**src/rtl/mac_tx_pkg.sv**
```systemverilog
// Shared types and constants for the MAC transmit framer.
package mac_tx_pkg;

  typedef enum logic [2:0] {
    IDLE,
    PREAMBLE,
    DATA,
    PAD,
    FCS,
    DROP,
    IFG
  } state_t;

  localparam logic [7:0]  PREAMBLE_BYTE = 8'h55;
  localparam logic [7:0]  SFD_BYTE      = 8'hD5;
  localparam logic [31:0] CRC_POLY      = 32'h04C11DB7;
  localparam logic [31:0] CRC_INIT      = 32'hFFFFFFFF;

endpackage

```
**src/rtl/mac_lfsr.sv**
```systemverilog
// Galois LFSR advancing DATA_WIDTH bits per valid beat; REVERSE=1 shifts LSB-first
// (reflected polynomial). init_i reloads LFSR_INIT synchronously.
module mac_lfsr #(
  parameter int unsigned              LFSR_WIDTH = 32,
  parameter logic [LFSR_WIDTH-1:0]    LFSR_POLY  = 32'h04C11DB7,
  parameter logic [LFSR_WIDTH-1:0]    LFSR_INIT  = '1,
  parameter bit                       REVERSE    = 1'b1,
  parameter int unsigned              DATA_WIDTH = 8
) (
  input  logic                  clk_i,
  input  logic                  rst_ni,
  input  logic                  init_i,
  input  logic                  data_valid_i,
  input  logic [DATA_WIDTH-1:0] data_i,
  output logic [LFSR_WIDTH-1:0] state_o
);

  function automatic logic [LFSR_WIDTH-1:0] bit_rev(input logic [LFSR_WIDTH-1:0] v);
    logic [LFSR_WIDTH-1:0] r;
    r = '0;
    for (int unsigned i = 0; i < LFSR_WIDTH; i++) r[i] = v[LFSR_WIDTH-1-i];
    return r;
  endfunction

  localparam logic [LFSR_WIDTH-1:0] POLY_REV = bit_rev(LFSR_POLY);

  logic [LFSR_WIDTH-1:0] lfsr_q, lfsr_d;
  logic                  fb;

  always_comb begin
    lfsr_d = lfsr_q;
    fb     = 1'b0;
    if (init_i) begin
      lfsr_d = LFSR_INIT;
    end else if (data_valid_i) begin
      for (int unsigned i = 0; i < DATA_WIDTH; i++) begin
        if (REVERSE) begin
          fb     = lfsr_d[0] ^ data_i[i];
          lfsr_d = lfsr_d >> 1;
          if (fb) lfsr_d = lfsr_d ^ POLY_REV;
        end else begin
          fb     = lfsr_d[LFSR_WIDTH-1] ^ data_i[DATA_WIDTH-1-i];
          lfsr_d = lfsr_d << 1;
          if (fb) lfsr_d = lfsr_d ^ LFSR_POLY;
        end
      end
    end
  end

  always_ff @(posedge clk_i or negedge rst_ni) begin
    if (!rst_ni) lfsr_q <= LFSR_INIT;
    else         lfsr_q <= lfsr_d;
  end

  assign state_o = lfsr_q;

endmodule

```
**src/rtl/mac_tx_crc_insert.sv**
```systemverilog
// Transmit MAC framer: preamble+SFD, payload, optional zero pad, CRC-32 FCS, IFG.
// Define MAC_TX_PAD_EN to pad short frames up to MIN_FRAME_LEN before the FCS.
module mac_tx_crc_insert
  import mac_tx_pkg::*;
#(
  parameter int unsigned PREAMBLE_LEN  = 7,
  parameter int unsigned MIN_FRAME_LEN = 60,
  parameter int unsigned IFG_LEN       = 12
) (
  input  logic       phy_tx_clk,
  input  logic       phy_tx_rst_n,
  input  logic [7:0] mac_tdata_in,
  input  logic       mac_tvalid_in,
  output logic       mac_tready_out,
  input  logic       mac_tlast_in,
  input  logic       mac_tuser_in,
  output logic [7:0] phy_txd_out,
  output logic       phy_tvalid_out,
  output logic       phy_terr_out
);

`ifdef MAC_TX_PAD_EN
  localparam bit PAD_EN = 1'b1;
`else
  localparam bit PAD_EN = 1'b0;
`endif

  localparam logic [7:0]  PRE_LAST = 8'(PREAMBLE_LEN);
  // The IDLE cycle taken before PREAMBLE completes the gap, so IFG itself runs one short.
  localparam logic [7:0]  IFG_LAST = 8'(IFG_LEN - 2);
  localparam logic [10:0] MIN_LEN  = 11'(MIN_FRAME_LEN);

  state_t      state_q;
  logic [7:0]  phase_q;
  logic [10:0] byte_cnt_q, byte_cnt_d;
  logic [7:0]  txd_q;
  logic        tvalid_q, terr_q;

  logic        crc_init, crc_valid;
  logic [7:0]  crc_data;
  logic [31:0] crc_state, fcs;
  logic        short_frame;

  assign byte_cnt_d  = (byte_cnt_q == '1) ? byte_cnt_q : byte_cnt_q + 11'd1;
  assign short_frame = byte_cnt_d < MIN_LEN;

  assign crc_init  = (state_q == IDLE) && mac_tvalid_in;
  assign crc_valid = ((state_q == DATA) && mac_tvalid_in) || (state_q == PAD);
  assign crc_data  = (state_q == PAD) ? '0 : mac_tdata_in;
  assign fcs       = ~crc_state;

  mac_lfsr #(
    .LFSR_WIDTH (32),
    .LFSR_POLY  (CRC_POLY),
    .LFSR_INIT  (CRC_INIT),
    .REVERSE    (1'b1),
    .DATA_WIDTH (8)
  ) u_crc (
    .clk_i        (phy_tx_clk),
    .rst_ni       (phy_tx_rst_n),
    .init_i       (crc_init),
    .data_valid_i (crc_valid),
    .data_i       (crc_data),
    .state_o      (crc_state)
  );

  always_ff @(posedge phy_tx_clk or negedge phy_tx_rst_n) begin
    if (!phy_tx_rst_n) begin
      state_q    <= IDLE;
      phase_q    <= '0;
      byte_cnt_q <= '0;
      txd_q      <= '0;
      tvalid_q   <= 1'b0;
      terr_q     <= 1'b0;
    end else begin
      txd_q    <= '0;
      tvalid_q <= 1'b0;
      terr_q   <= 1'b0;
      case (state_q)
        IDLE: begin
          byte_cnt_q <= '0;
          phase_q    <= '0;
          if (mac_tvalid_in) state_q <= PREAMBLE;
        end
        PREAMBLE: begin
          tvalid_q <= 1'b1;
          if (phase_q == PRE_LAST) begin
            txd_q   <= SFD_BYTE;
            phase_q <= '0;
            state_q <= DATA;
          end else begin
            txd_q   <= PREAMBLE_BYTE;
            phase_q <= phase_q + 8'd1;
          end
        end
        DATA: begin
          tvalid_q <= 1'b1;
          if (!mac_tvalid_in) begin
            terr_q  <= 1'b1;
            state_q <= DROP;
          end else begin
            txd_q      <= mac_tdata_in;
            terr_q     <= mac_tuser_in;
            byte_cnt_q <= byte_cnt_d;
            if (mac_tuser_in) begin
              state_q <= mac_tlast_in ? IFG : DROP;
            end else if (mac_tlast_in) begin
              state_q <= (PAD_EN && short_frame) ? PAD : FCS;
            end
          end
        end
`ifdef MAC_TX_PAD_EN
        PAD: begin
          tvalid_q   <= 1'b1;
          byte_cnt_q <= byte_cnt_d;
          if (!short_frame) state_q <= FCS;
        end
`endif
        FCS: begin
          tvalid_q <= 1'b1;
          txd_q    <= fcs[{phase_q[1:0], 3'b000} +: 8];
          if (phase_q == 8'd3) begin
            phase_q <= '0;
            state_q <= IFG;
          end else begin
            phase_q <= phase_q + 8'd1;
          end
        end
        DROP: begin
          if (mac_tvalid_in && mac_tlast_in) begin
            phase_q <= '0;
            state_q <= IFG;
          end
        end
        IFG: begin
          if (phase_q == IFG_LAST) begin
            phase_q <= '0;
            state_q <= IDLE;
          end else begin
            phase_q <= phase_q + 8'd1;
          end
        end
        default: state_q <= IDLE;
      endcase
    end
  end

  assign mac_tready_out = (state_q == DATA) || (state_q == DROP);
  assign phy_txd_out    = txd_q;
  assign phy_tvalid_out = tvalid_q;
  assign phy_terr_out   = terr_q;

endmodule

```
**config.mk**
```make
export PLATFORM = ihp-sg13g2
export DESIGN_NAME = mac_tx_crc_insert
export DESIGN_NICKNAME = d
export VERILOG_FILES = /design/src/rtl/mac_tx_pkg.sv /design/src/rtl/mac_lfsr.sv /design/src/rtl/mac_tx_crc_insert.sv
export SDC_FILE = /design/constraint.sdc
export NUM_CORES = 1
export LEC_CHECK = 0
export BUFFER_PORTS_ARGS = -buffer_cell sg13g2_buf_4
export CAP_MARGIN = 20
export CORE_UTILIZATION = 51
export CTS_CLUSTER_SIZE = 7
export DETAILED_ROUTE_END_ITERATION = 6
export PLACE_DENSITY_LB_ADDON = 0.3
export SLEW_MARGIN = 10
export SYNTH_ARGS = -nofsm -noshare
export SYNTH_HDL_FRONTEND = slang
export SYNTH_HIERARCHICAL = 1
export SYNTH_SLANG_ARGS = --single-unit
```
**constraint.sdc**
```tcl
create_clock -name phy_tx_clk -period 2.38 [get_ports phy_tx_clk]
set_input_delay 0.119 -clock phy_tx_clk [delete_from_list [all_inputs] [get_ports phy_tx_clk]]
set_output_delay 0.119 -clock phy_tx_clk [all_outputs]
set_load 0.02 [all_outputs]
```
---- Yosys cells after proc, flatten, opt, wreduce, memory -nomap -nowiden ----
Cells that the tools add are included.
storage, ports and cells
  flip-flop bits (word level) ............. 53
  bits of input ports ..................... 13
  word-level logic and storage cells ...... 97
operators by class
  $add $sub $neg .......................... 1
  equal/unequal tests ..................... 15
  shift operators ......................... 1
  multiplexer cells ....................... 46
  bitwise operators ....................... 17
  reductions and logical operators ........ 11
operator list
  operator               number
  $mux W32               24
  $not A13 Y14           8
  $mux W8                7
  $pmux W8 S5            1
  $not A32 Y32           1
  $shiftx A32 B6 Y8      1
  $mux W3                8
  $pmux W8 S3            1
  $pmux W3 S6            1
  $ne A2 B2 Y1 const B   5
  $eq A3 B3 Y1 const B   3
  $add A8 B1 Y8 const B  1
  $eq A8 B2 Y1 const B   1
  $eq A8 B3 Y1 const B   1
  $eq A8 B4 Y1 const B   1
  $xor A1 B1 Y1          8
  $eq A3 B2 Y1 const B   2
  $reduce_and A6 Y1      1
  $reduce_bool A5 Y1     1
  $ne A4 B4 Y1 const B   1
  $eq A3 B1 Y1 const B   1
  $logic_and A1 B1 Y1    3
  $logic_not A3 Y1       1
  $mux W1                3
  other kinds (5)        6

---- Depth between registers and ports, before layout ----
Gate-level depths: netlist (run 1).
  word-level depth ........................ 34
  mapped depth ............................ 12
  mapped depth without buffers ............ 9

---- Hierarchy ----
Netlist (run 1), hierarchy kept.
modules (own cells, without submodules)
  module             times used  cells each  area an instance (sq um)
  mac_lfsr           1           224         3549.0
  mac_tx_crc_insert  1           165         2638.0

---- Least setup slack after synthesis (run 1) ----
OpenSTA, ideal clock, no wires.
  path kind ............................... reg-to-reg
  from .................................... register state_q[1]
  to ...................................... register u_crc.lfsr_q[26] (netlist: u_crc/state_o[26])
  data arrival time ....................... 1.733 ns
  data required time ...................... 2.251 ns
  setup slack ............................. 0.519 ns
  stages on the path, launching flop included .. 11
  buffers on the path ..................... 2
  cell sequence ........................... dfrbpq_1 -> buf_1 -> inv_1 -> or2_1 -> buf_1 -> and2_1 -> xnor2_1 -> xnor2_1 -> xnor2_1 -> xnor2_1 -> a21oi_1
on the way
  cells in the longest elaborated chain, start to end .. 29
ends and longest elaborated chain
  item                    RTL line                  text
  start, declared         mac_tx_crc_insert.sv:33   state_t state_q;
  start signal, assigned  mac_tx_crc_insert.sv:106  state_q <= mac_tlast_in ? IFG : DROP;
  start signal, assigned  mac_tx_crc_insert.sv:108  state_q <= (PAD_EN && short_frame) ? PAD : FCS;
  $eq A3 B2 Y1 *          mac_tx_crc_insert.sv:49   assign crc_data = (state_q == PAD) ? '0 : mac_tdata_in;
  $mux W8 *               mac_tx_crc_insert.sv:49
  via crc_data[0]         mac_tx_crc_insert.sv:40   logic [7:0] crc_data;
  $xor A1 B1 Y1 *         mac_lfsr.sv:38            fb = lfsr_d[0] ^ data_i[i];
  $mux W32 *              mac_lfsr.sv:40            if (fb) lfsr_d = lfsr_d ^ POLY_REV;
  $mux W32 *              mac_lfsr.sv:35            end else if (data_valid_i) begin
  $mux W32 *              mac_lfsr.sv:33            if (init_i) begin
  $mux W32 *              mac_lfsr.sv:40
  (+14 left out)          --
  $xor A1 B1 Y1 *         mac_lfsr.sv:38
  $mux W32 *              mac_lfsr.sv:40
  $mux W32 *              mac_lfsr.sv:35
  $mux W32 *              mac_lfsr.sv:33
  $not A13 Y14 (no line)  --
  $mux W32 *              mac_lfsr.sv:40
  $mux W32 *              mac_lfsr.sv:35
  $mux W32 *              mac_lfsr.sv:33
  end signal, assigned    mac_lfsr.sv:52            else lfsr_q <= lfsr_d;
  end, declared           mac_lfsr.sv:27            logic [LFSR_WIDTH-1:0] lfsr_q, lfsr_d;
The timed path passes the listed nets; every way through them passes the cells marked *. The select of a mux whose other input is x is not followed.
A chain may end at the register's enable or synchronous reset.

---- Final worst setup path (run 1) ----
  from .................................... register state_q[2]
  to ...................................... register u_crc.lfsr_q[24] (netlist: u_crc/state_o[24])
RTL lines
  item                    RTL line
  $eq A3 B2 Y1 *          mac_tx_crc_insert.sv:49
  $mux W8 *               mac_tx_crc_insert.sv:49
  via crc_data[1]         mac_tx_crc_insert.sv:40
  $xor A1 B1 Y1 *         mac_lfsr.sv:38
  $mux W32 *              mac_lfsr.sv:40
  $mux W32 *              mac_lfsr.sv:35
  $mux W32 *              mac_lfsr.sv:33
  $not A13 Y14 (no line)  --
  (+13 left out)          --
  $mux W32 *              mac_lfsr.sv:33
  $mux W32 *              mac_lfsr.sv:40
  $mux W32 *              mac_lfsr.sv:35
  $mux W32 *              mac_lfsr.sv:33
  $not A13 Y14 (no line)  --
  $mux W32 *              mac_lfsr.sv:40
  $mux W32 *              mac_lfsr.sv:35
  $mux W32 *              mac_lfsr.sv:33
Marked as above.

==> results of run 1 <==
==> synth_stat cells <==
library cell	instances
dfrbpq_1	53
nand2_1	25
nand3_1	8
nand4_1	2
xnor2_1	67
or2_2	1
buf_8	2
and3_1	2
a22oi_1	4
nor2b_2	1
or4_1	2
xor2_1	6
a21oi_2	1
nand2b_2	1
a21oi_1	17
buf_1	14
nand2b_1	10
nor4_1	3
a221oi_1	1
nor2b_1	4
buf_4	1
and2_1	11
nor2_1	33
inv_1	42
mux2_1	6
buf_2	1
o21ai_1	37
or2_1	4
mux4_1	8
nor3_1	9
nand3b_1	3
a21o_1	9
and4_2	1
==> metrics by stage <==
stage | worst slack (ns) | hold slack, ns
6_report | 0.254 | 0.0640
5_1_grt | 0.0710 | 0.0377
4_1_cts | 0.265 | 0.0522
3_5_place_dp | 0.284 | 0.289
3_3_place_gp | 0.380 | 0.285
2_1_floorplan | 0.519 | 0.216
==> sequential cells by signal, summed over array words and instances (netlist names) <==
signal,flops
phy_terr_out,1
phase_q,8
state_q,3
phy_txd_out,8
u_crc/state_o,32
phy_tvalid_out,1
==> worst max path at each step <==
stage,start,to,slack (ns),cells after the start
CTS,state_q[2]$_DFFE_PN0P_,u_crc/state_o[24]$_DFFE_PN1P_,0.26,9
finish,state_q[2]$_DFFE_PN0P_,u_crc/state_o[24]$_DFFE_PN1P_,0.25,9
detailed placement,state_q[2]$_DFFE_PN0P_,u_crc/state_o[24]$_DFFE_PN1P_,0.28,9
global placement,state_q[2]$_DFFE_PN0P_,u_crc/state_o[24]$_DFFE_PN1P_,0.38,9
floorplan,state_q[1]$_DFFE_PN0P_,u_crc/state_o[26]$_DFFE_PN1P_,0.52,10
global route,state_q[0]$_DFFE_PN0P_,u_crc/state_o[24]$_DFFE_PN1P_,0.07,9
==> cell type report <==
type                    instances  share of cell area
multi-input cells             276               0.474
flip-flops and latches         53               0.386
repair buffers                 54              0.0834
inverters                      42              0.0340
clock buffers                   9              0.0194
clock inverters                 3             0.00243
==> routing by layer <==
layer / global-route usage / vias to the layer above
Metal1: - / 1418
Metal2: 0.196 / 1213
Metal3: 0.116 / 48
Metal4: 0.00130 / 0
Metal5: 0 / -
==> worst max-delay path: stages (launching register included) <==
cell	delay (ns)
dfrbpq_1	0.25
nand2b_1	0.24
or2_1	0.22
and2_1	0.11
xnor2_1	0.26
xor2_1	0.29
xor2_1	0.23
xnor2_1	0.18
xnor2_1	0.13
a21oi_1	0.09
==> cell families (layout without fill, tap and decap cells) <==
| group | count (synthesis) | after routing | synth area share |
|---|---|---|---|
| flip-flops | 53 | 53 | 0.420 |
| AND/OR/NAND/NOR | 120 | 120 | 0.168 |
| buffers and inverters | 60 | 108 | 0.0648 |
| AO/OA/AOI/OAI | 69 | 69 | 0.109 |
| multiplexers | 14 | 14 | 0.0669 |
| XOR/XNOR | 73 | 73 | 0.171 |
==> out/metrics.cfg, run 1 <==
[setup_path]
arrival_ns=2.24
r2r_setup_slack_ns=0.25
crit_fanout=8
startpoint_type=register
crit_path_end_kind=register
reg2reg_to=u_crc/state_o[24]$_DFFE_PN1P_
crit_type=reg -> reg
worstRegToRegCells=9
r2r_start=state_q[2]$_DFFE_PN0P_
cp.required_ns=2.50

[cells_and_area]
antenna_cells=0
design_area_sq_mm=0.00672
regArea_sq_mm=0.00260
areaGrowthSynthToFinish_pct=8.65
multi_input_area_sq_mm=0.00319
finish.utilization=0.580
drive_gt1_frac=0.0870
fill_cells=616
final_nets=449
fin_cells=437
final_common_cell=xnor2_1
most-common-layout-cells=67 x xnor2_1, 53 x dfrbpq_1, 45 x inv_1, 37 x o21ai_1, 33 x nor2_1

[grt]
grt_usage=0.0758
first_global_vias=2855
grt_pass1_wl_microns=18200
grt_max_degree=9
gr-total-overflow=0
antenna_found_initial=0

[synth]
synth.area.top_cells=dfrbpq_1 42%, xnor2_1 16%, o21ai_1 5.4%
synth_cells=389
synth_area_sq_mm=0.00619
ys_seq_elements=53
yosys_warnings=4
synth_top_area_share=0.420
ys_types=33
synth_nets=402
syn_area_per_cell_sq_um=15.9
yosysSeqAreaShare=0.420
yosys.area.top_type=dfrbpq_1

[route]
drtIter0Drc=191
antenna_left=0
drcViolationCount=0
routed_wl_microns=11100
metal2_length_microns=5880
vias=2679
wl_metal4_microns=286
metal3WireLength_microns=4970
routedWlPerCell_microns=25.5
maxUsedRoutingLayer=Metal4
vias_per_cell=6.13
dr.pass1.iters=4

[clock_tree]
ctsResizeCount=0
cts-htree-levels=3
clk_pin_slew_ns=0.05
cts-buffers-inserted=9
cts_tree=built
ctsHoldBuffers=0
clk_latency_ns=0.24
clk_path_buf_depth=2
cts_setup_buffers=0
cts.sinks=53
cts-root-buf=buf_4

[place]
dp_hpwl_microns=8850
io_buffers=23
placed_cell_area_sq_mm=0.00658
dp_cells=425
gp_congestion=0.476

[sta]
maxSlewHeadroom=0.760
skew_ns=0.00816
min_period_ns=2.13
setup_viol=0
finalHoldViolations=0
fin_crit_sh=0.893
drv_slew=0
finalSetupTns_ns=0
drv_fanout=0
worst_pin_slew_ns=0.601
fmax_ghz=0.470
rsz0062_at_grt=false

[floorplan]
core-area_sq_mm=0.0116
die_y_microns=145
chipWidth_microns=145
ios=24
start_util=0.534
fp.dieArea_sq_mm=0.0211
rows=28
tapCellCount=0

[min_path]
hp-start=mac_tuser_in
holdCritPathClass=in -> reg
min_to=phy_terr_out$_DFF_PN0_
hold_path_depth=3

[run]
drv_cap=0

[status]
status=finished clean

Power of run 1 is not shown: default switching activity piles up to over one toggle a cycle in this logic, so the estimate is an artifact.
==> run 2, diff against run 1 <==
CAP_MARGIN = 40   (was 20)
SYNTH_HIERARCHICAL = unset   (was 1)
==> run 2 against run 1 <==
Largest cell class unchanged. Via count grew 9.0%. Final cell count rose by 0.69%. Clock skew hardly changed. Clock-buffer cell count unchanged. Sequential cell count stayed put. Highest routed layer unchanged. Maximum frequency increased by 4.4%. Critical path type unchanged. Global-route usage grew 0.15 points. Critical path depth is 3 lower. Wire length rose by 5.3%. Core utilization shrank 2.0 points. First-iteration DRC count fell by 1.0%.
==> out/metrics.cfg, run 2 <==
[floorplan]
ios=24  ; unchanged
die_y_microns=147  ; +0.96%
fp.dieArea_sq_mm=0.0215  ; +1.9%
start_util=0.522  ; -0.0121
rows=29  ; +3.6%
core-area_sq_mm=0.0122  ; +4.9%
tapCellCount=0  ; unchanged
chipWidth_microns=147  ; +0.96%

[cells_and_area]
most-common-layout-cells=53 x dfrbpq_1, 51 x nand2_1, 47 x o21ai_1, 47 x xnor2_1, 39 x buf_1
antenna_cells=0  ; unchanged
fill_cells=670  ; +8.8%
final_common_cell=dfrbpq_1
regArea_sq_mm=0.00260  ; unchanged
areaGrowthSynthToFinish_pct=7.26
multi_input_area_sq_mm=0.00340  ; +6.7%
largest_reg_flops=32  ; unchanged
drive_gt1_frac=0.0727  ; -0.0142
final_nets=452  ; +0.67%

[pwr]
vdd_drop_max_mv=6.61
pwr-share-clk=0.076
cellLeakagePower_nw=369
netSwitchingFraction=0.361
p_int_w=0.00283
comb_power_share=0.514
powerDensity_mw_per_mm2=651
total_switching_power_w=0.00160
p_seq_frac=0.410

[synth]
yosys.area_share.simple=0.202  ; +0.0339
yosys.area.top_type=dfrbpq_1
synth_compound_area_frac=0.134  ; +0.0247
synth.area.top_cells=dfrbpq_1 41%, xnor2_1 11%, o21ai_1 6.7%
syn_area_per_cell_sq_um=15.8  ; -0.52%
synth_mux_area_frac=0.0538  ; -0.0131
yosys_warnings=1  ; -3
synth_common_cells=53 x dfrbpq_1, 51 x nand2_1, 47 x o21ai_1, 47 x xnor2_1, 27 x buf_1
ys_seq_elements=53  ; unchanged
synth_area_sq_mm=0.00634  ; +2.6%
synth_cells=401  ; +3.1%
synth.most_common_cell=dfrbpq_1
yosysSeqAreaShare=0.409  ; -0.0104
synth_comb_area_leader=simple AND/OR/NAND/NOR gates
synth-main-ff-cell=dfrbpq_1
synth_nets=414  ; +3.0%
ys_types=30  ; -9.1%
synthXorXnorAreaFrac=0.146  ; -0.0249
synth_top_area_share=0.409  ; -0.0104

[clock_tree]
clk_path_buf_depth=2  ; unchanged
cts-root-buf=buf_4
cts-buffers-inserted=9  ; unchanged
cts.sinks=53  ; unchanged
clk_latency_ns=0.24  ; about the same
ctsResizeCount=0  ; unchanged
clk_pin_slew_ns=0.05  ; about the same
cts-htree-levels=3  ; unchanged
ctsHoldBuffers=0  ; unchanged
cts_tree=built
cts_setup_buffers=0  ; unchanged

[route]
vias=2919  ; +9.0%
drcViolationCount=0  ; unchanged
antenna_left=0  ; unchanged
routed_wl_microns=11700  ; +5.3%
routedWlPerCell_microns=26.7  ; +4.6%
drtIter0Drc=189  ; -1.0%
dr.pass1.iters=4  ; unchanged
vias_per_cell=6.63  ; +8.2%

[sta]
rsz0062_at_grt=false
setup_viol=0  ; unchanged
skew_ns=0.00782  ; -0.000339 ns
drv_fanout=0  ; unchanged
min_period_ns=2.04  ; -0.0899 ns
fmax_ghz=0.491  ; +4.4%
worst_pin_slew_ns=0.493  ; -0.108 ns
fin_crit_sh=0.856  ; -0.0378
drv_slew=0  ; unchanged
finalWorstSetupSlack_ns=0.344  ; +0.0899 ns
maxSlewHeadroom=0.804  ; +0.0431
finalSetupTns_ns=0  ; unchanged
finalHoldViolations=0  ; unchanged

[setup_path]
critPathMaxStageDelay_ns=0.46  ; +0.17 ns
arrival_ns=2.14  ; -0.10 ns
startpoint_type=register
crit_fanout=7  ; -1
path_common_cell=xor2_1
crit_type=reg -> reg
crit_chain=nand3b_1 > a221oi_1 > xor2_1 > xor2_1 > xnor2_1 > o21ai_1
worstRegToRegCells=6  ; -3
cp.required_ns=2.48  ; -0.02 ns
crit_path_end_kind=register
r2r_setup_slack_ns=0.34  ; +0.09 ns
slowest_stage=a221oi_1

[grt]
gr-total-overflow=0  ; unchanged
grt_max_degree=9  ; unchanged
grt_usage=0.0774  ; +0.00153
grt_pass1_wl_microns=19200  ; +5.3%
first_global_vias=3035  ; +6.3%
antenna_found_initial=0  ; unchanged

[place]
gp_congestion=0.462  ; -3.0%
place_ws_ns=0.394  ; +0.109 ns
io_buffers=23  ; unchanged
dp_hpwl_microns=9280  ; +4.9%

[run]
drv_cap=0  ; unchanged

[min_path]
hold_path_depth=3  ; unchanged
holdCritPathClass=in -> reg

[status]
status=finished clean

## run 2: cell types whose count changed after synthesis, moves of 11 or more
cell,before,now
buf_1,14,27
xnor2_1,67,47
nand2_1,25,51
xor2_1,6,17
inv_1,42,8
nor2_1,33,11
nor2b_1,4,24
## run 2: final cells by class
cell class / count / area share
Clock buffer: 9 / 0.0192
Inverter: 8 / 0.00640
Clock inverter: 3 / 0.00240
Sequential cell: 53 / 0.381
Multi-Input combinational cell: 305 / 0.500
Timing Repair Buffer: 62 / 0.0906
## run 2: through the flow
stage / cells / power, W / util / area (sq um) / hold slack (ns)
detailed placement: 428 / 0.00409 / 0.548 / 6660 / 0.298
global placement: 428 / 0.00405 / 0.548 / 6660 / 0.296
global route: 440 / 0.00472 / 0.560 / 6810 / 0.0484
finish: 440 / 0.00443 / 0.560 / 6810 / 0.0566
floorplan: 401 / 0.00358 / - / 6340 / 0.215
CTS: 440 / 0.00443 / 0.560 / 6810 / 0.0495
## run 2: worst paths after layout
path                                            endpoint                     startpoint
min reg2reg                u_crc.state_o[18]$_DFFE_PN1P_  u_crc.state_o[18]$_DFFE_PN1P_
max reg2reg                u_crc.state_o[29]$_DFFE_PN1P_         state_q[0]$_DFFE_PN0P_
min in group asynchronous       phy_txd_out[5]$_DFF_PN0_                   phy_tx_rst_n
max in group asynchronous  u_crc.state_o[14]$_DFFE_PN1P_                   phy_tx_rst_n
max                        u_crc.state_o[29]$_DFFE_PN1P_         state_q[0]$_DFFE_PN0P_
min                             phy_txd_out[6]$_DFF_PN0_                mac_tdata_in[6]
## run 2: cells by family (layout without fill, tap and decap cells)
logic type	count (synthesis)	count (layout)
xor gates and xnor gates	64	64
muxes	10	10
AOI/OAI and AO/OA	86	86
buffers and inverters	43	82
DFF	53	53
and+or+nand+nor	145	145
## run 2: worst max-delay path, delay by kind of cell (launching register included)
| family | cells | cell delay, ns |
|---|---|---|
| flops | 1 | 0.26 |
| xor+xnor | 3 | 0.77 |
| compound gates | 2 | 0.57 |
| simple gates | 1 | 0.30 |
## run 2: routing by layer
| metal | vias to the layer above | GRT usage | routed length [microns] |
|---|---|---|---|
| Metal1 | 1486 | - | - |
| Metal5 | - | 0 | 0 |
| Metal2 | 1367 | 0.191 | 5940 |
| Metal4 | 0 | 0.00108 | 345 |
| Metal3 | 66 | 0.125 | 5450 |
## run 2: power groups by stage
stage / combinational [W] / sequential (W) / clock, W
2_1_floorplan: 0.00179 / 0.00179 / 0
3_3_place_gp: 0.00222 / 0.00183 / 0
3_5_place_dp: 0.00225 / 0.00184 / 0
4_1_cts: 0.00227 / 0.00182 / 0.000346
5_1_grt: 0.00249 / 0.00185 / 0.000382
6_report: 0.00228 / 0.00182 / 0.000337
No activity file was read; power rests on OpenSTA's default activity.
==> run 3, diff against run 2 <==
CORE_MARGIN = 30   (was unset)
CORE_UTILIZATION = 45   (was 51)
REMOVE_ABC_BUFFERS = 1   (was unset)
==> run 3 against run 2 <==
Maximum frequency is 8.9% lower. Cell area shrank 0.32%. Critical path type unchanged. Hold slack got worse by 0.0085 ns. Critical path depth unchanged. Non-clock buffer count shrank 3.
==> out/metrics.cfg, run 3 (synthesis results as in run 2) <==
[clock_tree]
cts_setup_buffers=0  ; unchanged
ctsHoldBuffers=0  ; unchanged
cts-buffers-inserted=9  ; unchanged
cts-htree-levels=3  ; unchanged
clk_path_buf_depth=2  ; unchanged
clk_pin_slew_ns=0.05  ; about the same
ctsResizeCount=0  ; unchanged
cts_tree=built
cts-root-buf=buf_4
clk_latency_ns=0.25  ; about the same
cts.sinks=53  ; unchanged

[cells_and_area]
fill_cells=817  ; +22%
regArea_sq_mm=0.00260  ; unchanged
antenna_cells=0  ; unchanged
final_nets=449  ; -0.66%
final_common_cell=dfrbpq_1
multi_input_area_sq_mm=0.00340  ; unchanged
most-common-layout-cells=53 x dfrbpq_1, 51 x nand2_1, 47 x o21ai_1, 47 x xnor2_1, 36 x buf_1
largest_reg_flops=32  ; unchanged
areaGrowthSynthToFinish_pct=6.92
drive_gt1_frac=0.0732  ; +0.000499
finish.utilization=0.490  ; -0.0696

[place]
io_buffers=23  ; unchanged
dp_hpwl_microns=9590  ; +3.3%
gp_congestion=0.479  ; +3.6%

[setup_path]
startpoint_type=register
path_delay_family=XOR/XNOR gates
critPathMaxStageDelay_ns=0.62  ; +0.16 ns
crit_type=reg -> reg
crit_chain=nand3b_1 > a221oi_1 > xnor2_1 > xnor2_1 > xnor2_1 > o21ai_1
cp.required_ns=2.49  ; about the same
arrival_ns=2.34  ; +0.20 ns
crit_path_end_kind=register
slowest_stage=a221oi_1
path_buf_inv=0  ; unchanged
crit_fanout=8  ; +1
path_common_cell=xnor2_1

[floorplan]
core-area_sq_mm=0.0138  ; +14%
ios=24  ; unchanged
tapCellCount=0  ; unchanged
chipWidth_microns=179  ; +22%
die_y_microns=179  ; +22%
fp.dieArea_sq_mm=0.0319  ; +49%
rows=31  ; +6.9%
start_util=0.459  ; -0.0635

[grt]
first_global_vias=2959  ; -2.5%
gr-total-overflow=0  ; unchanged
antenna_found_initial=0  ; unchanged
grt_pass1_wl_microns=19500  ; +1.3%
grt_max_degree=9  ; unchanged
grt_usage=0.0539  ; -0.0235

[route]
drcViolationCount=0  ; unchanged
vias=2950  ; +1.1%
routedWlPerCell_microns=28.4  ; +6.5%
vias_per_cell=6.75  ; +1.8%
routed_wl_microns=12400  ; +5.8%
drtIter0Drc=109  ; -42%
antenna_left=0  ; unchanged
dr.pass1.iters=4  ; unchanged

[sta]
fin_crit_sh=0.939  ; +0.0832
worst_pin_slew_ns=0.621  ; +0.128 ns
setup_viol=0  ; unchanged
drv_fanout=0  ; unchanged
fmax_ghz=0.448  ; -8.9%
finalSetupTns_ns=0  ; unchanged
min_period_ns=2.23  ; +0.198 ns
maxSlewHeadroom=0.752  ; -0.0511
drv_slew=0  ; unchanged
skew_ns=0.0104  ; +0.00254 ns
rsz0062_at_grt=false
finalHoldViolations=0  ; unchanged

[pwr]
vdd_drop_max_mv=5.85  ; -12%
cellLeakagePower_nw=471  ; +28%
powerDensity_mw_per_mm2=653  ; +0.26%

[run]
drv_cap=0  ; unchanged

[min_path]
holdCritPathClass=in -> reg

[status]
status=finished clean

[run 3: cell types whose count changed in the layout (fill, tap and decap cells not counted)]
cell | previous run | this run
buf_1 | 39 | 36
[run 3: tightest hold or removal path: cells and delay by family]
family	cells	cell delay [ns]
buffers and inverters	1	0.06
AO/OA/AOI/OAI	1	0.04
AND/OR/NAND/NOR	1	0.03
[run 3: routing by layer]
layer / wire [microns] / up-vias / part of all wire / global-route usage
Metal5: 0 / - / 0 / 0
Metal4: 450 / 0 / 0.036 / 0.00141
Metal3: 5320 / 77 / 0.43 / 0.0810
Metal2: 6640 / 1387 / 0.54 / 0.140
Metal1: - / 1486 / - / -
[run 3: power breakdown]
part / internal [W] / total (W) / switching, W
Clock: 0.000143 / 0.000345 / 0.000201
Sequential: 0.00165 / 0.00183 / 0.000180
Combinational: 0.00103 / 0.00226 / 0.00123
[run 3: worst paths after layout]
| path | startpoint | endpoint | slack, ns | cells after the start |
|---|---|---|---|---|
| worst max-delay path | state_q[0]$_DFFE_PN0P_ | u_crc.state_o[22]$_DFFE_PN1P_ | 0.15 | 6 |
| worst min-delay path | mac_tdata_in[2] | phy_txd_out[2]$_DFF_PN0_ | 0.05 | 3 |
| worst max register to register | state_q[0]$_DFFE_PN0P_ | u_crc.state_o[22]$_DFFE_PN1P_ | 0.15 | 6 |
| worst min register to register | u_crc.state_o[20]$_DFFE_PN1P_ | u_crc.state_o[20]$_DFFE_PN1P_ | 0.31 | 2 |
| max in group asynchronous | phy_tx_rst_n | u_crc.state_o[16]$_DFFE_PN1P_ | 1.75 | 3 |
| min in group asynchronous | phy_tx_rst_n | u_crc.state_o[30]$_DFFE_PN1P_ | 0.08 | 1 |
[run 3: area by class of cell]
| cell class | count | share of cell area |
|---|---|---|
| multi-input combinational | 305 | 0.501 |
| sequential | 53 | 0.383 |
| timing repair buffer | 59 | 0.0877 |
| inverter | 8 | 0.00642 |
| clock inverter | 3 | 0.00241 |
| clock buffer | 9 | 0.0193 |
[run 3: stage by stage]
stage / total power, W / std cells / setup WS, ns / instance area (sq um) / hold WS, ns
after floorplan: 0.00346 / 366 / 0.163 / 6040 / 0.192
after global placement: 0.00406 / 425 / 0.183 / 6640 / 0.296
after detailed placement: 0.00409 / 425 / 0.167 / 6640 / 0.302
after CTS: 0.00444 / 437 / 0.143 / 6780 / 0.0364
after global routing: 0.00472 / 437 / 0.0107 / 6780 / 0.0301
final: 0.00443 / 437 / 0.146 / 6780 / 0.0481
